Note: the PDK is modified. The flow below ran on IHP SG13G2 with a modified .lib file, in which the cells' delays, pin capacitances and power were randomly rescaled. The results are therefore not those of the original IHP SG13G2. The other PDK files (.lef, .gds, wire RC) are unchanged.

File: src/rtl/io_port_bank.sv
// Memory-mapped GPIO bank: per-port data latch, direction register, input synchroniser,
// and change-detect interrupt with enable and write-1-to-clear status.
module io_port_bank #(
   parameter int unsigned WIDTH  = 8,
   parameter int unsigned NPORTS = 8,
   parameter int unsigned AW     = 8,
   parameter int unsigned ABASE  = 0
) (
   input  logic                      clk,
   input  logic                      rst_n,
   input  logic [AW-1:0]             addr,
   input  logic                      RE,
   input  logic                      WE,
   input  logic [WIDTH-1:0]          Din,
   output logic [WIDTH-1:0]          Dout,
   output logic                      io_read,
   output logic                      io_write,
   input  logic [NPORTS*WIDTH-1:0]   pin_in,
   output logic [NPORTS*WIDTH-1:0]   pin_out,
   output logic [NPORTS*WIDTH-1:0]   pin_oe,
   output logic                      irq
);

   localparam int unsigned PW   = NPORTS * WIDTH;
   localparam int unsigned NREG = 2 * NPORTS + 2;
   localparam logic [AW-1:0] ISR_OFF = AW'(2 * NPORTS);
   localparam logic [AW-1:0] IER_OFF = AW'(2 * NPORTS + 1);

   logic [PW-1:0]     latch_q, dir_q, s1_q, s2_q, s3_q;
   logic [NPORTS-1:0] isr_q, ier_q;
   logic [1:0]        arm_cnt_q;

   logic [AW:0]       diff_c;
   logic [AW-1:0]     off_c;
   logic              in_win_c;
   logic              armed_c;
   logic [WIDTH-1:0]  rd_c;
   logic [PW-1:0]     latch_d, dir_d;
   logic [NPORTS-1:0] isr_d, ier_d, w1c_c, chg_c;

   // Window decode; the extra bit catches addresses below ABASE without a constant compare.
   always_comb begin
      diff_c   = {1'b0, addr} - {1'b0, AW'(ABASE)};
      off_c    = diff_c[AW-1:0];
      in_win_c = !diff_c[AW] && (off_c < AW'(NREG));
   end

   assign io_read  = RE && in_win_c;
   assign io_write = WE && in_win_c;
   assign armed_c  = (arm_cnt_q == 2'd3);

   // Read mux, register updates and change detection.
   always_comb begin
      rd_c    = '0;
      latch_d = latch_q;
      dir_d   = dir_q;
      ier_d   = ier_q;
      w1c_c   = '0;
      chg_c   = '0;
      for (int unsigned k = 0; k < NPORTS; k++) begin
         if (off_c == AW'(k))
            rd_c = (latch_q[k*WIDTH +: WIDTH] & dir_q[k*WIDTH +: WIDTH]) |
                   (s2_q[k*WIDTH +: WIDTH] & ~dir_q[k*WIDTH +: WIDTH]);
         if (off_c == AW'(NPORTS + k))
            rd_c = dir_q[k*WIDTH +: WIDTH];
         if (io_write && (off_c == AW'(k)))
            latch_d[k*WIDTH +: WIDTH] = Din;
         if (io_write && (off_c == AW'(NPORTS + k)))
            dir_d[k*WIDTH +: WIDTH] = Din;
         // Output-configured bits never flag a change.
         chg_c[k] = |((s2_q[k*WIDTH +: WIDTH] ^ s3_q[k*WIDTH +: WIDTH]) &
                      ~dir_q[k*WIDTH +: WIDTH]);
      end
      if (off_c == ISR_OFF) rd_c = WIDTH'(isr_q);
      if (off_c == IER_OFF) rd_c = WIDTH'(ier_q);
      if (io_write && (off_c == ISR_OFF)) w1c_c = Din[NPORTS-1:0];
      if (io_write && (off_c == IER_OFF)) ier_d = Din[NPORTS-1:0];
      // Set wins over a same-cycle clear.
      isr_d = (isr_q & ~w1c_c) | (armed_c ? chg_c : '0);
   end

   always_ff @(posedge clk or negedge rst_n) begin
      if (!rst_n) begin
         latch_q   <= '0;
         dir_q     <= '0;
         s1_q      <= '0;
         s2_q      <= '0;
         s3_q      <= '0;
         isr_q     <= '0;
         ier_q     <= '0;
         arm_cnt_q <= '0;
         Dout      <= '0;
      end else begin
         latch_q <= latch_d;
         dir_q   <= dir_d;
         isr_q   <= isr_d;
         ier_q   <= ier_d;
         s1_q    <= pin_in;
         s2_q    <= s1_q;
         s3_q    <= s2_q;
         // Hold off change detection until s3 holds real pad data.
         if (!armed_c) arm_cnt_q <= arm_cnt_q + 2'd1;
         if (RE) Dout <= io_read ? rd_c : '0;
      end
   end

   assign pin_out = latch_q;
   assign pin_oe  = dir_q;
   assign irq     = |(isr_q & ier_q);

endmodule

File: config.mk
export PLATFORM = ihp-sg13g2
export DESIGN_NAME = io_port_bank
export DESIGN_NICKNAME = d
export VERILOG_FILES = /design/src/rtl/io_port_bank.sv
export SDC_FILE = /design/constraint.sdc
export NUM_CORES = 1
export LEC_CHECK = 0
export BUFFER_PORTS_ARGS = -buffer_cell sg13g2_buf_1
export CORE_MARGIN = 35
export CORE_UTILIZATION = 55
export DETAILED_ROUTE_END_ITERATION = 16
export GPL_TIMING_DRIVEN = 0
export LIB_FILES = /design/modified/sg13g2_stdcell_typ_1p20V_25C.lib
export PLACE_DENSITY = 0.8
export RECOVER_POWER = 50
export SLEW_MARGIN = 10
export SYNTH_ARGS = -nofsm -noshare
export SYNTH_HDL_FRONTEND = slang
export SYNTH_SLANG_ARGS = --single-unit
File: constraint.sdc
create_clock -name clk -period 2.4 [get_ports clk]
set_input_delay 0.24 -clock clk [delete_from_list [all_inputs] [get_ports clk]]
set_output_delay 0.24 -clock clk [all_outputs]
set_load 0.02 [all_outputs]
File: ihp-sg13g2_excerpts/config.mk
# From ihp-sg13g2/config.mk (excerpt)
# A value set with ?= is a default, which the design's own settings replace.
export DONT_USE_CELLS += \
sg13g2_lgcp_1 \
sg13g2_sighold \
sg13g2_slgcp_1 \
sg13g2_dfrbp_2
export MIN_ROUTING_LAYER    ?= Metal2
export MAX_ROUTING_LAYER    ?= Metal5
File: ihp-sg13g2_excerpts/tech.lef
# From ihp-sg13g2/lef/sg13g2_tech.lef (excerpt)
LAYER Metal2
  TYPE ROUTING ;
  DIRECTION VERTICAL ;
  PITCH 0.48 ;
  WIDTH 0.20 ;
END Metal2
LAYER Metal3
  TYPE ROUTING ;
  DIRECTION HORIZONTAL ;
  PITCH 0.42 ;
  WIDTH 0.20 ;
END Metal3
LAYER Metal4
  TYPE ROUTING ;
  DIRECTION VERTICAL ;
  PITCH 0.48 ;
  WIDTH 0.20 ;
END Metal4
LAYER Metal5
  TYPE ROUTING ;
  DIRECTION HORIZONTAL ;
  PITCH 0.42 ;
  WIDTH 0.20 ;
END Metal5
# From ihp-sg13g2/lef/sg13g2_stdcell.lef (excerpt)
SITE CoreSite
  CLASS CORE ;
  SIZE 0.48 BY 3.78 ;
END CoreSite
File: ihp-sg13g2_excerpts/setRC.tcl
# From ihp-sg13g2/setRC.tcl (excerpt)
# kohm/um and pF/um, for estimates until the routed wires are extracted.
set_layer_rc -layer Metal2 -resistance 2.53519E-03 -capacitance 1.69121E-04
set_layer_rc -layer Metal3 -resistance 1.54329E-03 -capacitance 1.82832E-04
set_layer_rc -layer Metal4 -resistance 6.31424E-04 -capacitance 1.66454E-04
set_layer_rc -layer Metal5 -resistance 6.84051E-04 -capacitance 8.57431E-05
set_wire_rc -signal -resistance 2.07259E-03 -capacitance 1.73072E-04
set_wire_rc -clock -resistance 2.48603E-03 -capacitance 1.44812E-04
File: ihp-sg13g2_excerpts/modified/cells.lib
/* modified .lib (not the original values) */
/* Excerpt of the modified library that the flow read. It holds, for a selection of cell families,
   the type with the most total area after synthesis of run 1. Some cells of the worst setup path
   after layout of run 1 are included. Some of that path's arcs have their delay table, with only
   the index points near the path's slews and loads. Where several tables fit an arc's edges, the
   slowest sets its delay; tables that set no delay on this path are left out. Further tables are
   examples, with their first few index points only. Everything else is left out. */
/* /design/modified/sg13g2_stdcell_typ_1p20V_25C.lib (modified) */
library (sg13g2_stdcell_typ_1p20V_25C) {
  delay_model : table_lookup;
  capacitive_load_unit (1,pf);
  leakage_power_unit : "1pW";
  time_unit : "1ns";
  voltage_unit : "1V";
  nom_voltage : 1.2;
  power_lut_template (POWER_7x7ds1) {
    variable_1 : input_transition_time;
    variable_2 : total_output_net_capacitance;
  }
  lu_table_template (TIMING_DELAY_7x7ds1) {
    variable_1 : input_net_transition;
    variable_2 : total_output_net_capacitance;
  }
  power_lut_template (passive_POWER_7x1ds1) {
    variable_1 : input_transition_time;
  }
  cell (sg13g2_a221oi_1) {
    area : 14.5152;
    pin (Y) {
      direction : "output";
      function : "!((A1*A2)+(B1*B2)+C1)";
      timing () {
        related_pin : "A1";
        timing_sense : negative_unate;
        timing_type : combinational;
        when : "(A2 * !B1 * !B2 * !C1)";
        cell_fall (TIMING_DELAY_7x7ds1) {
          index_1 ("0.0966, 0.174, 0.3294");
          index_2 ("0.001, 0.0234, 0.039");
          values ( \
            "0.117157, 0.259321, 0.347368", \
            "0.149703, 0.310908, 0.4023", \
            "0.197401, 0.394661, 0.499162" \
          );
        }
      }
    }
    pin (A1) {
      direction : "input";
      capacitance : 0.00195792;
    }
    pin (A2) {
      direction : "input";
      capacitance : 0.00198163;
    }
    pin (B1) {
      direction : "input";
      capacitance : 0.00193019;
    }
    pin (B2) {
      direction : "input";
      capacitance : 0.00199359;
    }
    pin (C1) {
      direction : "input";
      capacitance : 0.00188489;
    }
  }
  cell (sg13g2_a22oi_1) {
    area : 10.8486;
    cell_leakage_power : 176.359;
    pin (Y) {
      direction : "output";
      function : "!((A1*A2)+(B1*B2))";
      timing () {
        related_pin : "B2";
        timing_sense : negative_unate;
        timing_type : combinational;
        when : "(A1 * !A2)";
        cell_fall (TIMING_DELAY_7x7ds1) {
          index_1 ("0.174, 0.3294");
          index_2 ("0.001, 0.0234");
          values ( \
            "0.0993996, 0.276746", \
            "0.1254, 0.352491" \
          );
        }
      }
    }
    pin (A1) {
      direction : "input";
      capacitance : 0.00204838;
    }
    pin (A2) {
      direction : "input";
      capacitance : 0.00204316;
    }
    pin (B1) {
      direction : "input";
      capacitance : 0.00200499;
    }
    pin (B2) {
      direction : "input";
      capacitance : 0.00199016;
    }
  }
  cell (sg13g2_and2_1) {
    area : 9.072;
    cell_leakage_power : 145.867;
    pin (X) {
      direction : "output";
      function : "(A*B)";
      timing () {
        related_pin : "A";
        timing_sense : positive_unate;
        timing_type : combinational;
        cell_rise (TIMING_DELAY_7x7ds1) {
          index_1 ("0.0186, 0.0966");
          index_2 ("0.001, 0.0234");
          values ( \
            "0.0742532, 0.151292", \
            "0.110306, 0.188434" \
          );
        }
      }
    }
    pin (A) {
      direction : "input";
      capacitance : 0.00221203;
    }
    pin (B) {
      direction : "input";
      capacitance : 0.00220642;
    }
  }
  cell (sg13g2_buf_1) {
    area : 7.2576;
    cell_leakage_power : 112.523;
    pin (X) {
      direction : "output";
      function : "A";
      timing () {
        related_pin : "A";
        timing_sense : positive_unate;
        timing_type : combinational;
        cell_rise (TIMING_DELAY_7x7ds1) {
          index_1 ("0.0186, 0.0966, 0.174, 0.3294");
          index_2 ("0.001, 0.0234, 0.039, 0.0648");
          values ( \
            "0.0621261, 0.144144, 0.198614, 0.288524", \
            "0.103718, 0.186535, 0.241094, 0.330862", \
            "0.129735, 0.213474, 0.267929, 0.357849", \
            "0.166135, 0.25338, 0.307732, 0.397246" \
          );
        }
      }
    }
    pin (A) {
      direction : "input";
      capacitance : 0.00199178;
    }
  }
  cell (sg13g2_buf_2) {
    area : 9.072;
    pin (X) {
      direction : "output";
      function : "A";
      timing () {
        related_pin : "A";
        timing_sense : positive_unate;
        timing_type : combinational;
        cell_rise (TIMING_DELAY_7x7ds1) {
          index_1 ("0.0186, 0.0966, 0.174, 0.3294");
          index_2 ("0.001, 0.0468");
          values ( \
            "0.0700854, 0.157753", \
            "0.116886, 0.205904", \
            "0.147166, 0.238036", \
            "0.19099, 0.287146" \
          );
        }
      }
    }
    pin (A) {
      direction : "input";
      capacitance : 0.00230495;
    }
  }
  cell (sg13g2_dfrbpq_1) {
    area : 48.9888;
    cell_leakage_power : 459.464;
    pin (Q) {
      direction : "output";
      function : "IQ";
      timing () {
        related_pin : "CLK";
        timing_sense : non_unate;
        timing_type : rising_edge;
        cell_rise (TIMING_DELAY_7x7ds1) {
          index_1 ("0.0186, 0.0966");
          index_2 ("0.001, 0.0234");
          values ( \
            "0.221963, 0.31461", \
            "0.275314, 0.368777" \
          );
        }
      }
    }
    pin (CLK) {
      direction : "input";
      capacitance : 0.00191108;
      internal_power () {
        rise_power (passive_POWER_7x1ds1) {
          index_1 ("0.0186, 0.0966, 0.174");
          values ( \
            "0.0106049, 0.0102341, 0.0102594" \
          );
        }
      }
    }
    pin (D) {
      direction : "input";
      capacitance : 0.000979538;
    }
    pin (RESET_B) {
      direction : "input";
      capacitance : 0.0035098;
    }
    ff (IQ,IQN) {
      clear : "RESET_B'";
      clocked_on : "CLK";
      next_state : "D";
    }
  }
  cell (sg13g2_inv_1) {
    area : 5.4432;
    cell_leakage_power : 78.754;
    pin (Y) {
      direction : "output";
      function : "!(A)";
      timing () {
        related_pin : "A";
        timing_sense : negative_unate;
        timing_type : combinational;
        cell_rise (TIMING_DELAY_7x7ds1) {
          index_1 ("0.0186, 0.0966");
          index_2 ("0.001, 0.0234, 0.039");
          values ( \
            "0.0271454, 0.112064, 0.169141", \
            "0.0525801, 0.16814, 0.227491" \
          );
        }
      }
    }
    pin (A) {
      direction : "input";
      capacitance : 0.00289612;
    }
  }
  cell (sg13g2_mux2_1) {
    area : 18.144;
    cell_leakage_power : 315.314;
    pin (X) {
      direction : "output";
      function : "(!S*A0)+(S*A1)";
      timing () {
        related_pin : "A0";
        timing_sense : positive_unate;
        timing_type : combinational;
        cell_rise (TIMING_DELAY_7x7ds1) {
          index_1 ("0.0186, 0.0966");
          index_2 ("0.001, 0.0234");
          values ( \
            "0.117421, 0.222382", \
            "0.170204, 0.27566" \
          );
        }
      }
      internal_power () {
        related_pin : "S";
        rise_power (POWER_7x7ds1) {
          index_1 ("0.0186, 0.0966, 0.174");
          index_2 ("0.001, 0.0234, 0.039");
          values ( \
            "0.00916754, 0.00955194, 0.00957972", \
            "0.00907528, 0.0094402, 0.00949918", \
            "0.00904377, 0.00933718, 0.00939939" \
          );
        }
      }
    }
    pin (A0) {
      direction : "input";
      capacitance : 0.00189077;
    }
    pin (A1) {
      direction : "input";
      capacitance : 0.00196153;
    }
    pin (S) {
      direction : "input";
      capacitance : 0.00343421;
    }
  }
  cell (sg13g2_nand2b_1) {
    area : 9.072;
    cell_leakage_power : 159.486;
    pin (Y) {
      direction : "output";
      function : "!(!A_N*B)";
      timing () {
        related_pin : "A_N";
        timing_sense : positive_unate;
        timing_type : combinational;
        cell_rise (TIMING_DELAY_7x7ds1) {
          index_1 ("0.0186, 0.0966, 0.174");
          index_2 ("0.001, 0.0234");
          values ( \
            "0.0458391, 0.103455", \
            "0.0751882, 0.133307", \
            "0.093698, 0.152348" \
          );
        }
      }
    }
    pin (A_N) {
      direction : "input";
      capacitance : 0.00213007;
    }
    pin (B) {
      direction : "input";
      capacitance : 0.0028741;
    }
  }
  cell (sg13g2_nor4_1) {
    area : 10.8864;
    cell_leakage_power : 103.752;
    pin (Y) {
      direction : "output";
      function : "!(A+B+C+D)";
      timing () {
        related_pin : "B";
        timing_sense : negative_unate;
        timing_type : combinational;
        cell_rise (TIMING_DELAY_7x7ds1) {
          index_1 ("0.0966, 0.174");
          index_2 ("0.001, 0.0234");
          values ( \
            "0.15372, 0.456641", \
            "0.172658, 0.480375" \
          );
        }
      }
    }
    pin (A) {
      direction : "input";
      capacitance : 0.00241927;
    }
    pin (B) {
      direction : "input";
      capacitance : 0.00243243;
    }
    pin (C) {
      direction : "input";
      capacitance : 0.00240759;
    }
    pin (D) {
      direction : "input";
      capacitance : 0.0022944;
    }
  }
  cell (sg13g2_o21ai_1) {
    area : 9.072;
    cell_leakage_power : 173.497;
    pin (Y) {
      direction : "output";
      function : "!((A1+A2)*B1)";
      timing () {
        related_pin : "A1";
        timing_sense : negative_unate;
        timing_type : combinational;
        cell_rise (TIMING_DELAY_7x7ds1) {
          index_1 ("0.0186, 0.0966, 0.174");
          index_2 ("0.001, 0.0234");
          values ( \
            "0.0641678, 0.214682", \
            "0.0915344, 0.245791", \
            "0.109329, 0.272414" \
          );
        }
      }
      internal_power () {
        related_pin : "B1";
        rise_power (POWER_7x7ds1) {
          index_1 ("0.0186, 0.0966, 0.174");
          index_2 ("0.001, 0.0234");
          values ( \
            "0.00212315, 0.002767", \
            "0.00193088, 0.00247109", \
            "0.00211677, 0.00228974" \
          );
        }
      }
    }
    pin (A1) {
      direction : "input";
      capacitance : 0.00269724;
    }
    pin (A2) {
      direction : "input";
      capacitance : 0.00267248;
    }
    pin (B1) {
      direction : "input";
      capacitance : 0.0025677;
    }
  }
  cell (sg13g2_or2_1) {
    area : 9.072;
    cell_leakage_power : 129.831;
    pin (X) {
      direction : "output";
      function : "(A+B)";
      timing () {
        related_pin : "A";
        timing_sense : positive_unate;
        timing_type : combinational;
        cell_rise (TIMING_DELAY_7x7ds1) {
          index_1 ("0.0186, 0.0966, 0.174");
          index_2 ("0.001, 0.0234, 0.039");
          values ( \
            "0.0884957, 0.192075, 0.260265", \
            "0.146843, 0.251244, 0.319517", \
            "0.18447, 0.290236, 0.358445" \
          );
        }
      }
    }
    pin (A) {
      direction : "input";
      capacitance : 0.00187625;
    }
    pin (B) {
      direction : "input";
      capacitance : 0.00174581;
    }
  }
  cell (sg13g2_xor2_1) {
    area : 14.5152;
    cell_leakage_power : 179.272;
    pin (X) {
      direction : "output";
      function : "(A^B)";
      timing () {
        related_pin : "A";
        timing_sense : non_unate;
        timing_type : combinational;
        cell_rise (TIMING_DELAY_7x7ds1) {
          index_1 ("0.0186, 0.0966, 0.174");
          index_2 ("0.001, 0.0234");
          values ( \
            "0.062837, 0.204014", \
            "0.0934534, 0.239431", \
            "0.11219, 0.269244" \
          );
        }
      }
    }
    pin (A) {
      direction : "input";
      capacitance : 0.00453876;
    }
    pin (B) {
      direction : "input";
      capacitance : 0.00405713;
    }
  }
}
# results with the modified .lib
# The excerpt's cells in the synthesized netlist of run 1
# cell_type count area_um2
set synth_cells_by_type {}
lappend synth_cells_by_type {dfrbpq_1 346 16950.1}
lappend synth_cells_by_type {mux2_1 150 2721.6}
lappend synth_cells_by_type {o21ai_1 103 934.4}
lappend synth_cells_by_type {xor2_1 33 479.0}
lappend synth_cells_by_type {nand2b_1 50 453.6}
lappend synth_cells_by_type {a22oi_1 40 433.9}
lappend synth_cells_by_type {buf_1 34 246.8}
lappend synth_cells_by_type {nor4_1 22 239.5}
lappend synth_cells_by_type {buf_2 22 199.6}
lappend synth_cells_by_type {inv_1 33 179.6}
lappend synth_cells_by_type {and2_1 15 136.1}
lappend synth_cells_by_type {a221oi_1 6 87.1}
lappend synth_cells_by_type {or2_1 9 81.6}
lappend synth_cells_by_type {{other types (21)} 278 2991.9}
lappend synth_cells_by_type {total 1141 26134.9}

# Worst setup path after layout of run 1, arc by arc
# Extracted parasitics: loads include the wires, and delays are computed at the effective capacitance, not at the whole load.
dict set report layout_path_start {
  kind {input -> register}
  input_arrival_ns 0.2400
}
# cell_type arc edges input_wire_delay_ns input_transition_ns fanout load_pF cell_delay_ns out_arrival_ns
set layout_arcs {}
lappend layout_arcs {buf_1 A->X rise->rise 0.0003 0.0007 4 0.0179 0.1142 0.3545}
lappend layout_arcs {buf_2 A->X rise->rise 0.0001 0.1000 3 0.0256 0.1658 0.5204}
lappend layout_arcs {buf_1 A->X rise->rise 0.0001 0.0793 8 0.0587 0.2994 0.8199}
lappend layout_arcs {buf_2 A->X rise->rise 0.0020 0.3041 3 0.0262 0.2360 1.0579}
lappend layout_arcs {buf_1 A->X rise->rise 0.0001 0.0879 8 0.0531 0.2847 1.3427}
lappend layout_arcs {buf_1 A->X rise->rise 0.0004 0.2756 3 0.0223 0.2350 1.5780}
lappend layout_arcs {buf_1 A->X rise->rise 0.0001 0.1257 8 0.0520 0.2957 1.8739}
lappend layout_arcs {a221oi_1 A1->Y rise->fall 0.0014 0.2703 1 0.0061 0.2207 2.0960}
lappend layout_arcs {nor4_1 B->Y fall->rise 0.0001 0.1684 1 0.0074 0.2592 2.3553}
lappend layout_arcs {a22oi_1 B2->Y rise->fall 0.0001 0.2094 1 0.0026 0.1189 2.4743}
dict set report layout_path_end {
  t_arrival_ns 2.4744
  t_required_ns 2.6052
  path_slack_ns 0.1308
}

# results with the modified .lib
==> results.toml, run 1 <==
[global_routing]
grt_pass1_vias = 11327
gr-max-usage-layer = "Metal2"
grt_use_metal3_pct = 17.69
grt_overflow = 0
antenna_found_initial = 0
use_metal4_pct = 1.513
grt_max_degree = 9
grt_pass1_wl_mm = 102.4
use_metal2_pct = 27.31
gr-usage-all-layers_pct = 11.45

[timing]
max_freq_mhz = 440.7
report.final.slew_viol_count = 0
holdWs_ns = 0.1789
fin_skew_ns = 0.02036
setup_viol_count_final = 0
relSlewSlack_pct = 77.97
final.min_clock_period_ns = 2.269
drv_fanout = 0
post-route-period-util_pct = 94.55
grt_setup_unrepaired = "no"
hold_viol_final = 0
tightest_slew_ns = 0.5523

[logic_synthesis]
netlist_area_mm2 = 0.02614
synth_warnings = 1
ys_ff_latch = 346
synth_mux_area_share_pct = 10.56
yosysMostFrequentCell = "dfrbpq_1"
synth_compound_area_share_pct = 7.200
synth_fp_nets = 1225
synth.largest_area_cell = "dfrbpq_1"
ys.flop_type = "dfrbpq_1"
ys_top_cells_by_area = "dfrbpq_1 (65%), mux2_1 (10%), o21ai_1 (3.6%)"
synthTopCellsByCount = "dfrbpq_1 (346), mux2_1 (150), o21ai_1 (103)"
synth-xor-area-share_pct = 3.555
yosys.area.top_type_share_pct = 64.86
yosysUniqueCellTypes = 34
ys_seq_area_share_pct = 64.86
synthCells = 1141
synth_comb_area_leader = "multiplexers"
synthSimpleGateAreaFrac_pct = 10.32
syn_area_per_cell_um2 = 22.91

[route]
drt-pass1-iter-count = 5
wl_per_cell_um = 46.75
via_count = 11484
drt_wl_total_mm = 74.14
ant_nets = 0
via_per_inst = 7.241
drtIter0Drc = 1076
drc = 0

[layout]
nNetsFinal = 1667
area_delta_synth_final_pct = 22.15
final_core_util_pct = 69.21
num_antenna_cells = 0
drive_above_1_share_pct = 7.503
final_cells = 1586
fin_area_mm2 = 0.03193
fill_cells = 1993

[die]
die_y_um = 288.0
tapcell.inserted = 0
die_x_um = 288.0
die-area_mm2 = 0.08294
row_count = 56
start_util_pct = 56.66
ioPinCount = 223
coreArea_mm2 = 0.04613

[clock_tree]
postCtsResizedCells = 0
clkTransAtPathRegs_ns = 0.03
postCtsSetupBuffers = 0
cts-root-buf = "buf_8"
h-tree-depth = 3
insertion_delay_ns = 0.41
cts_tree = "built"
numCtsBuffers = 53
clk_path_buf_depth = 3
cts.sinks = 346

[run]
cap_violations = 0

[placed_design]
io_buffers = 210
dpl.hpwl_mm = 57.81
placed_cell_area_mm2 = 0.02848
routabilityCongestion = 0.6124
dp_cells = 1464

[worst_hold_path]
hold_path_depth = 2
hp-start = "Din[1]"
hp-class = "in -> reg"

[power]
total_leakage_power_uw = 0.9083
peakVddDrop_mv = 6.079
powerDensity_mw_per_mm2 = 404.2
power_uw = 12900

[worst_setup_path]
end_kind = "register"
crit_start = "addr[2]"
crit_fanout = 8
critical_path_class = "in -> reg"
cp_data_arrival_time_ns = 2.47
reg2reg_depth = 6
start_kind = "input pin"
r2r_start = "pin_oe[57]"
worstPathRequired_ns = 2.61

[outcome]
outcome = "complete, no violations"
flip-flops by register name, indices dropped and copies added (netlist names):
| name | count |
|---|---|
| pin_oe | 64 |
| pin_out | 64 |
| s1_q | 64 |
| s2_q | 64 |
| s3_q | 64 |
| Dout | 8 |
| ier_q | 8 |
| isr_q | 8 |
| arm_cnt_q | 2 |
power by group:
group	internal, uW	total, uW	switching, uW
Clock	3190	4610	1430
Sequential	7550	7640	90.1
Combinational	288	648	360
Total	11000	12900	1880
path summary, 6_finish.rpt:
check,slack [ns],end
max,0.13,Dout[5]
min,0.18,ier_q[1]
max reg2reg,0.70,Dout[1]
min reg2reg,0.26,s2_q[51]
max in group asynchronous,0.81,pin_out[12]
min in group asynchronous,0.66,s3_q[10]
critical path, cell delays in order:
cell      delay (ns)
buf_1           0.11
buf_2           0.17
buf_1           0.30
buf_2           0.24
buf_1           0.28
buf_1           0.23
buf_1           0.30
a221oi_1        0.22
nor4_1          0.26
a22oi_1         0.12
through the flow:
step / setup TNS (ns) / setup WS [ns]
after floorplan: 0 / 0.8728
after global placement: -2066.82 / -6.097
after detailed placement: -1.271 / -0.2079
after CTS: 0 / 0.2164
after global routing: 0 / 0.05443
final: 0 / 0.1308
layout make-up:
type / instances / area [um2] / share of cell area [%]
timing repair buffer: 387 / 3389 / 10.62
inverter: 33 / 179.6 / 0.5626
buffer: 73 / 738.5 / 2.313
clock inverter: 1 / 10.89 / 0.03410
sequential: 346 / 16950 / 53.09
multi-input combinational: 689 / 8268 / 25.90
clock buffer: 57 / 2390 / 7.485
cells by family (layout without fill, tap and decap cells):
| group | Yosys count | after routing |
|---|---|---|
| AOI/OAI and AO/OA | 190 | 190 |
| xor gates and xnor gates | 64 | 64 |
| buffers and inverters | 106 | 551 |
| DFF | 346 | 346 |
| muxes | 151 | 151 |
| and+or+nand+nor | 284 | 284 |
per-layer routing:
metal	share of wire [%]	wire length [um]
Metal2	46	34360
Metal3	43	31620
Metal4	9.3	6866
Metal5	1.7	1295
cells in the final DEF (no fill, tap or decap), types with 35 or more instances in the layout:
master           n
nand2b_1        50
o21ai_1        103
mux2_1         150
buf_1          357
nand3_1         35
dfrbpq_1       346
a22oi_1         40
nand2_1         42
buf_16          48
dlygate4sd3_1   64
repair_timing:
item | 4_1_cts | 5_1_grt
setup endpoints to repair | 0 | 0
hold endpoints to repair | 64 | 0
hold buffers | 64 | 0
Note: power is estimated with default switching activity, not from simulation.
==> inputs of run 2 (changes only) <==
- BUFFER_PORTS_ARGS: -buffer_cell sg13g2_buf_1 -> default
- DONT_BUFFER_PORTS: default -> 1
- PLACE_DENSITY: 0.8 -> 0.75
- RECOVER_POWER: 50 -> 100
# results with the modified .lib
==> run 2 against run 1 <==
Compared with the run above: first-iteration DRC count is 7.6% lower; utilization is 4.6 points lower; hold slack worse by 0.13 ns; cell area is 6.6% lower; maximum frequency is 1.2% higher; routed wire length is 5.3% lower; non-clock buffer count is 268 lower; clock-buffer cell count stayed put; combinational power is 28% lower; total power is 1.2% lower; cell count is 17% lower; via count is 11% lower; critical path type unchanged; largest cell class unchanged.
==> results.toml, run 2 (synthesized netlist as in run 1, its figures left out) <==
[outcome]
outcome = "complete, no violations"

[clock_tree]
cts_tree = "built"
h-tree-depth = 3
clkTransAtPathRegs_ns = 0.03
numCtsBuffers = 53
cts-root-buf = "buf_8"
cts.sinks = 346
insertion_delay_ns = 0.42
clk_path_buf_depth = 3

[worst_setup_path]
start_kind = "input pin"
cp_data_arrival_time_ns = 2.46
crit_chain = "buf_1 -> or4_1 -> buf_1 -> buf_1 -> nor2_2 -> buf_8 -> buf_1 -> nand3_1 -> a21oi_2 -> o21ai_1 -> a22oi_1"
cp_common_cell = "buf_1"
end_kind = "register"
max_stage_delay_ns = 0.38
critical_path_class = "in -> reg"
critPathSlowestCell = "or4_1"
worstPathRequired_ns = 2.62
crit_fanout = 8

[power]
powerDensity_mw_per_mm2 = 427.8
peakVddDrop_mv = 9.500
total_leakage_power_uw = 0.9765

[die]
die-area_mm2 = 0.08294
tapcell.inserted = 0
die_x_um = 288.0
coreArea_mm2 = 0.04613
die_y_um = 288.0
start_util_pct = 56.66
ioPinCount = 223
row_count = 56

[global_routing]
grt_overflow = 0
grt_pass1_wl_mm = 95.47
grt_pass1_vias = 10083
gr-usage-all-layers_pct = 10.85
antenna_found_initial = 0
grt_max_degree = 347

[route]
wl_metal3_mm = 31.44
wl_metal4_mm = 5.356
drtIter0Drc = 994
drc = 0
via_per_inst = 7.734
via_count = 10193
drt_wl_total_mm = 70.20
wl_metal2_mm = 32.53
ant_nets = 0
wl_per_cell_um = 53.26
drt-pass1-iter-count = 5

[timing]
drv_fanout = 0
relSlewSlack_pct = 77.36
report.final.slew_viol_count = 0
post-route-period-util_pct = 93.46
max_freq_mhz = 445.8
grt_setup_unrepaired = "no"
tightest_slew_ns = 0.5676
final.min_clock_period_ns = 2.243
fin_skew_ns = 0.02462
hold_viol_final = 0
setup_viol_count_final = 0
holdWs_ns = 0.04849

[run]
cap_violations = 0

[placed_design]
io_buffers = 0
dpl.hpwl_mm = 53.56
dp_cells = 1195
placed_cell_area_mm2 = 0.02653
routabilityCongestion = 0.6341

[layout]
area_delta_synth_final_pct = 14.03
drive_above_1_share_pct = 6.222
num_antenna_cells = 0
final_cells = 1318
final_cell_mix = "dfrbpq_1 (346), mux2_1 (150), buf_1 (110)"
nNetsFinal = 1399
fin_area_mm2 = 0.02980
layout_commonest_cell = "dfrbpq_1"

[worst_hold_path]
hp-class = "in -> async"
==> run 2: cell types whose count changed in the layout (fill, tap and decap cells not counted), moves of 2 or more <==
cell	delta
nand2_2	-2
buf_4	-9
nor3_2	-9
nor3_1	+9
buf_8	-2
nor2_1	+2
nor2_2	-2
nand2_1	+2
buf_2	-13
dlygate4sd2_1	+2
buf_1	-247
==> run 2: final timing paths <==
| path | end | slack (ns) | startpoint | cells after the start |
|---|---|---|---|---|
| setup / recovery | Dout[2] | 0.16 | addr[4] | 11 |
| hold / removal | s1_q[28] | 0.05 | rst_n | 0 |
| setup reg to reg | Dout[0] | 0.54 | pin_oe[0] | 6 |
| hold reg to reg | s2_q[42] | 0.26 | s1_q[42] | 0 |
| max in group asynchronous | s3_q[10] | 2.16 | rst_n | 0 |
| min in group clk | Dout[1] | 0.14 | addr[7] | 4 |
==> run 2: report_power, final <==
part	internal, uW	switching (uW)	total [uW]
clock network	3190	1410	4590
registers	7550	136	7690
logic	239	228	467
total	11000	1770	12800
==> run 2: what timing repair did <==
item | CTS | global route
hold buffers | 64 | 1
setup buffers | 0 | 0
gates resized for setup | 0 | 0
hold endpoints to repair | 64 | 1
==> run 2: metrics by stage <==
step	TNS [ns]	util, %	total power [uW]	setup WS, ns
final	0	64.61	12750	0.1569
after floorplan	0	-	7953	0.8728
after global placement	0	56.66	8121	0.5693
after detailed placement	-0.2136	57.51	8155	-0.04903
after global routing	0	64.61	12990	0.1502
after CTS	0	64.98	12740	0.3551
==> run 2: routing by layer <==
metal | vias up | share of wire, % | track usage [%]
Metal3 | 623 | 45 | 17.53
Metal4 | 86 | 7.6 | 1.093
Metal1 | 4633 | - | -
Metal2 | 4851 | 46 | 25.40
Metal5 | - | 1.2 | 0.2215
==> run 2: cell type report <==
type,count,area (um2)
clock buffer,57,2390
buffer,73,631.4
timing repair buffer,119,1453
sequential,346,16950
fill,2042,16330
clock inverter,1,10.89
multi-input combinational,689,8188
inverter,33,179.6
==> run 2: critical path, delay by kind of cell <==
kind	cells	cell delay, ns
buffers and inverters	5	1.02
AO/OA/AOI/OAI	3	0.36
AND/OR/NAND/NOR	3	0.83
==> inputs of run 3 (changes only) <==
- CORE_ASPECT_RATIO: default -> 0.8
# results with the modified .lib
==> run 3 against run 2 <==
Compared with the run above: cell area barely moved; largest cell class unchanged; critical path depth down 1; critical endpoint is now pin_oe[38]; combinational power is essentially flat.
==> results.toml, run 3 (synthesized netlist as in run 1, its figures left out) <==
[outcome]
outcome = "complete, no violations"

[timing]
tns_ns = 0
final.min_clock_period_ns = 2.233
post-route-period-util_pct = 93.02
max_freq_mhz = 447.9
setup_viol_count_final = 0
drv_fanout = 0
fin_skew_ns = 0.02473
report.final.slew_viol_count = 0
tightest_slew_ns = 0.6837
grt_setup_unrepaired = "no"
relSlewSlack_pct = 72.73
fin_ws_ns = 0.1674
hold_viol_final = 0

[worst_setup_path]
reg2reg_depth = 6
r2r_setup_slack_ns = 0.44
end_kind = "register"
critical_path_class = "in -> reg"
crit_fanout = 8
worstPathRequired_ns = 2.62
r2r_start = "pin_oe[57]"
cp_data_arrival_time_ns = 2.45
critPathSlowestCell = "buf_1"
crit_start = "addr[3]"
cp_common_cell = "buf_1"
timing.rr.end = "Dout[1]"
max_stage_delay_ns = 0.34
crit_chain = "buf_8 -> buf_1 -> buf_1 -> buf_1 -> buf_1 -> nand2_1 -> nor3_1 -> buf_4 -> buf_1 -> mux2_1"
start_kind = "input pin"

[layout]
drive_above_1_share_pct = 6.226
nNetsFinal = 1398
num_antenna_cells = 0
final_cells = 1317
area_delta_synth_final_pct = 14.04
final_cell_mix = "dfrbpq_1 (346), mux2_1 (150), buf_1 (106)"
layout_commonest_cell = "dfrbpq_1"

[global_routing]
use_metal4_pct = 1.234
gr-usage-all-layers_pct = 10.74
grt_pass1_vias = 10158
grt_pass1_wl_mm = 95.91
grt_overflow = 0
gr-max-usage-layer = "Metal2"
grt_max_degree = 347
use_metal2_pct = 22.66
grt_use_metal3_pct = 19.11
antenna_found_initial = 0

[placed_design]
dp_cells = 1195
io_buffers = 0
dpl.hpwl_mm = 53.73
dp_slack_ns = -0.1504
routabilityCongestion = 0.6325

[die]
coreArea_mm2 = 0.04600
tapcell.inserted = 0
row_count = 50
die_y_um = 265.0
die-area_mm2 = 0.08313
die_x_um = 313.7
ioPinCount = 223
start_util_pct = 56.82

[clock_tree]
cts-root-buf = "buf_8"
numCtsBuffers = 53
clk_path_buf_depth = 3
cts_tree = "built"
postCtsResizedCells = 0
clkTransAtPathRegs_ns = 0.03
insertion_delay_ns = 0.42
h-tree-depth = 3
cts.sinks = 346

[power]
power_uw = 12750
total_leakage_power_uw = 0.9727
peakVddDrop_mv = 5.623
powerDensity_mw_per_mm2 = 427.8

[worst_hold_path]
hp-class = "in -> async"

[route]
wl_per_cell_um = 53.25
drt-pass1-iter-count = 5
drc = 0
via_per_inst = 7.721
ant_nets = 0
via_count = 10168
drt_wl_total_mm = 70.12
drtIter0Drc = 1124

[run]
cap_violations = 0
==> run 3: cell types whose count changed in the layout (fill, tap and decap cells not counted), sizes merged <==
cell | previous run | this run
dlygate4sd3 | 65 | 64
buf | 182 | 180
dlygate4sd2 | 2 | 4
==> run 3: metal layers <==
metal / vias up / wire length (um)
Metal2: 4867 / 30270
Metal4: 111 / 4871
Metal1: 4629 / -
Metal5: - / 1352
Metal3: 561 / 33630
==> run 3: timing repair <==
| item | 4_1_cts | 5_1_grt |
|---|---|---|
| endpoints found under the hold margin | 64 | 0 |
| hold buffers | 64 | 0 |
| setup endpoints to repair | 0 | 0 |
| setup buffers | 0 | 0 |
==> run 3: critical path: cells and delay by family <==
family	cells	cell delay, ns
buffers and inverters	7	1.59
muxes	1	0.34
and+or+nand+nor	2	0.28
==> run 3: worst max path at each step <==
stage	slack (ns)	cells after the start	to
floorplan	0.87	8	Dout[1]
global placement	0.46	6	Dout[1]
detailed placement	-0.15	10	pin_oe[36]
CTS	0.27	10	pin_oe[38]
global route	0.12	10	pin_oe[38]
finish	0.17	10	pin_oe[38]
==> run 3: metrics by stage <==
step           area, um2  utilization (%)  hold WS (ns)
2_1_floorplan      26140                -        0.2613
3_3_place_gp       26140            56.82        0.2616
3_5_place_dp       26530            57.68        0.2623
4_1_cts            29970            65.17       0.03164
5_1_grt            29810            64.80       0.01759
6_report           29810            64.80       0.03005
==> run 3: layout make-up <==
class,count,area [um2]
plain buffers,73,660.4
clock buffers,57,2390
clock inverters,1,10.89
fillers,2016,16190
inverters,33,179.6
multi-input cells,689,8178
flip-flops and latches,346,16950
repair buffers,118,1437
==> run 3: where the power goes <==
| group | switching [uW] | internal (uW) |
|---|---|---|
| clock network | 1410 | 3190 |
| logic | 226 | 239 |
| registers | 138 | 7560 |
| total | 1770 | 11000 |
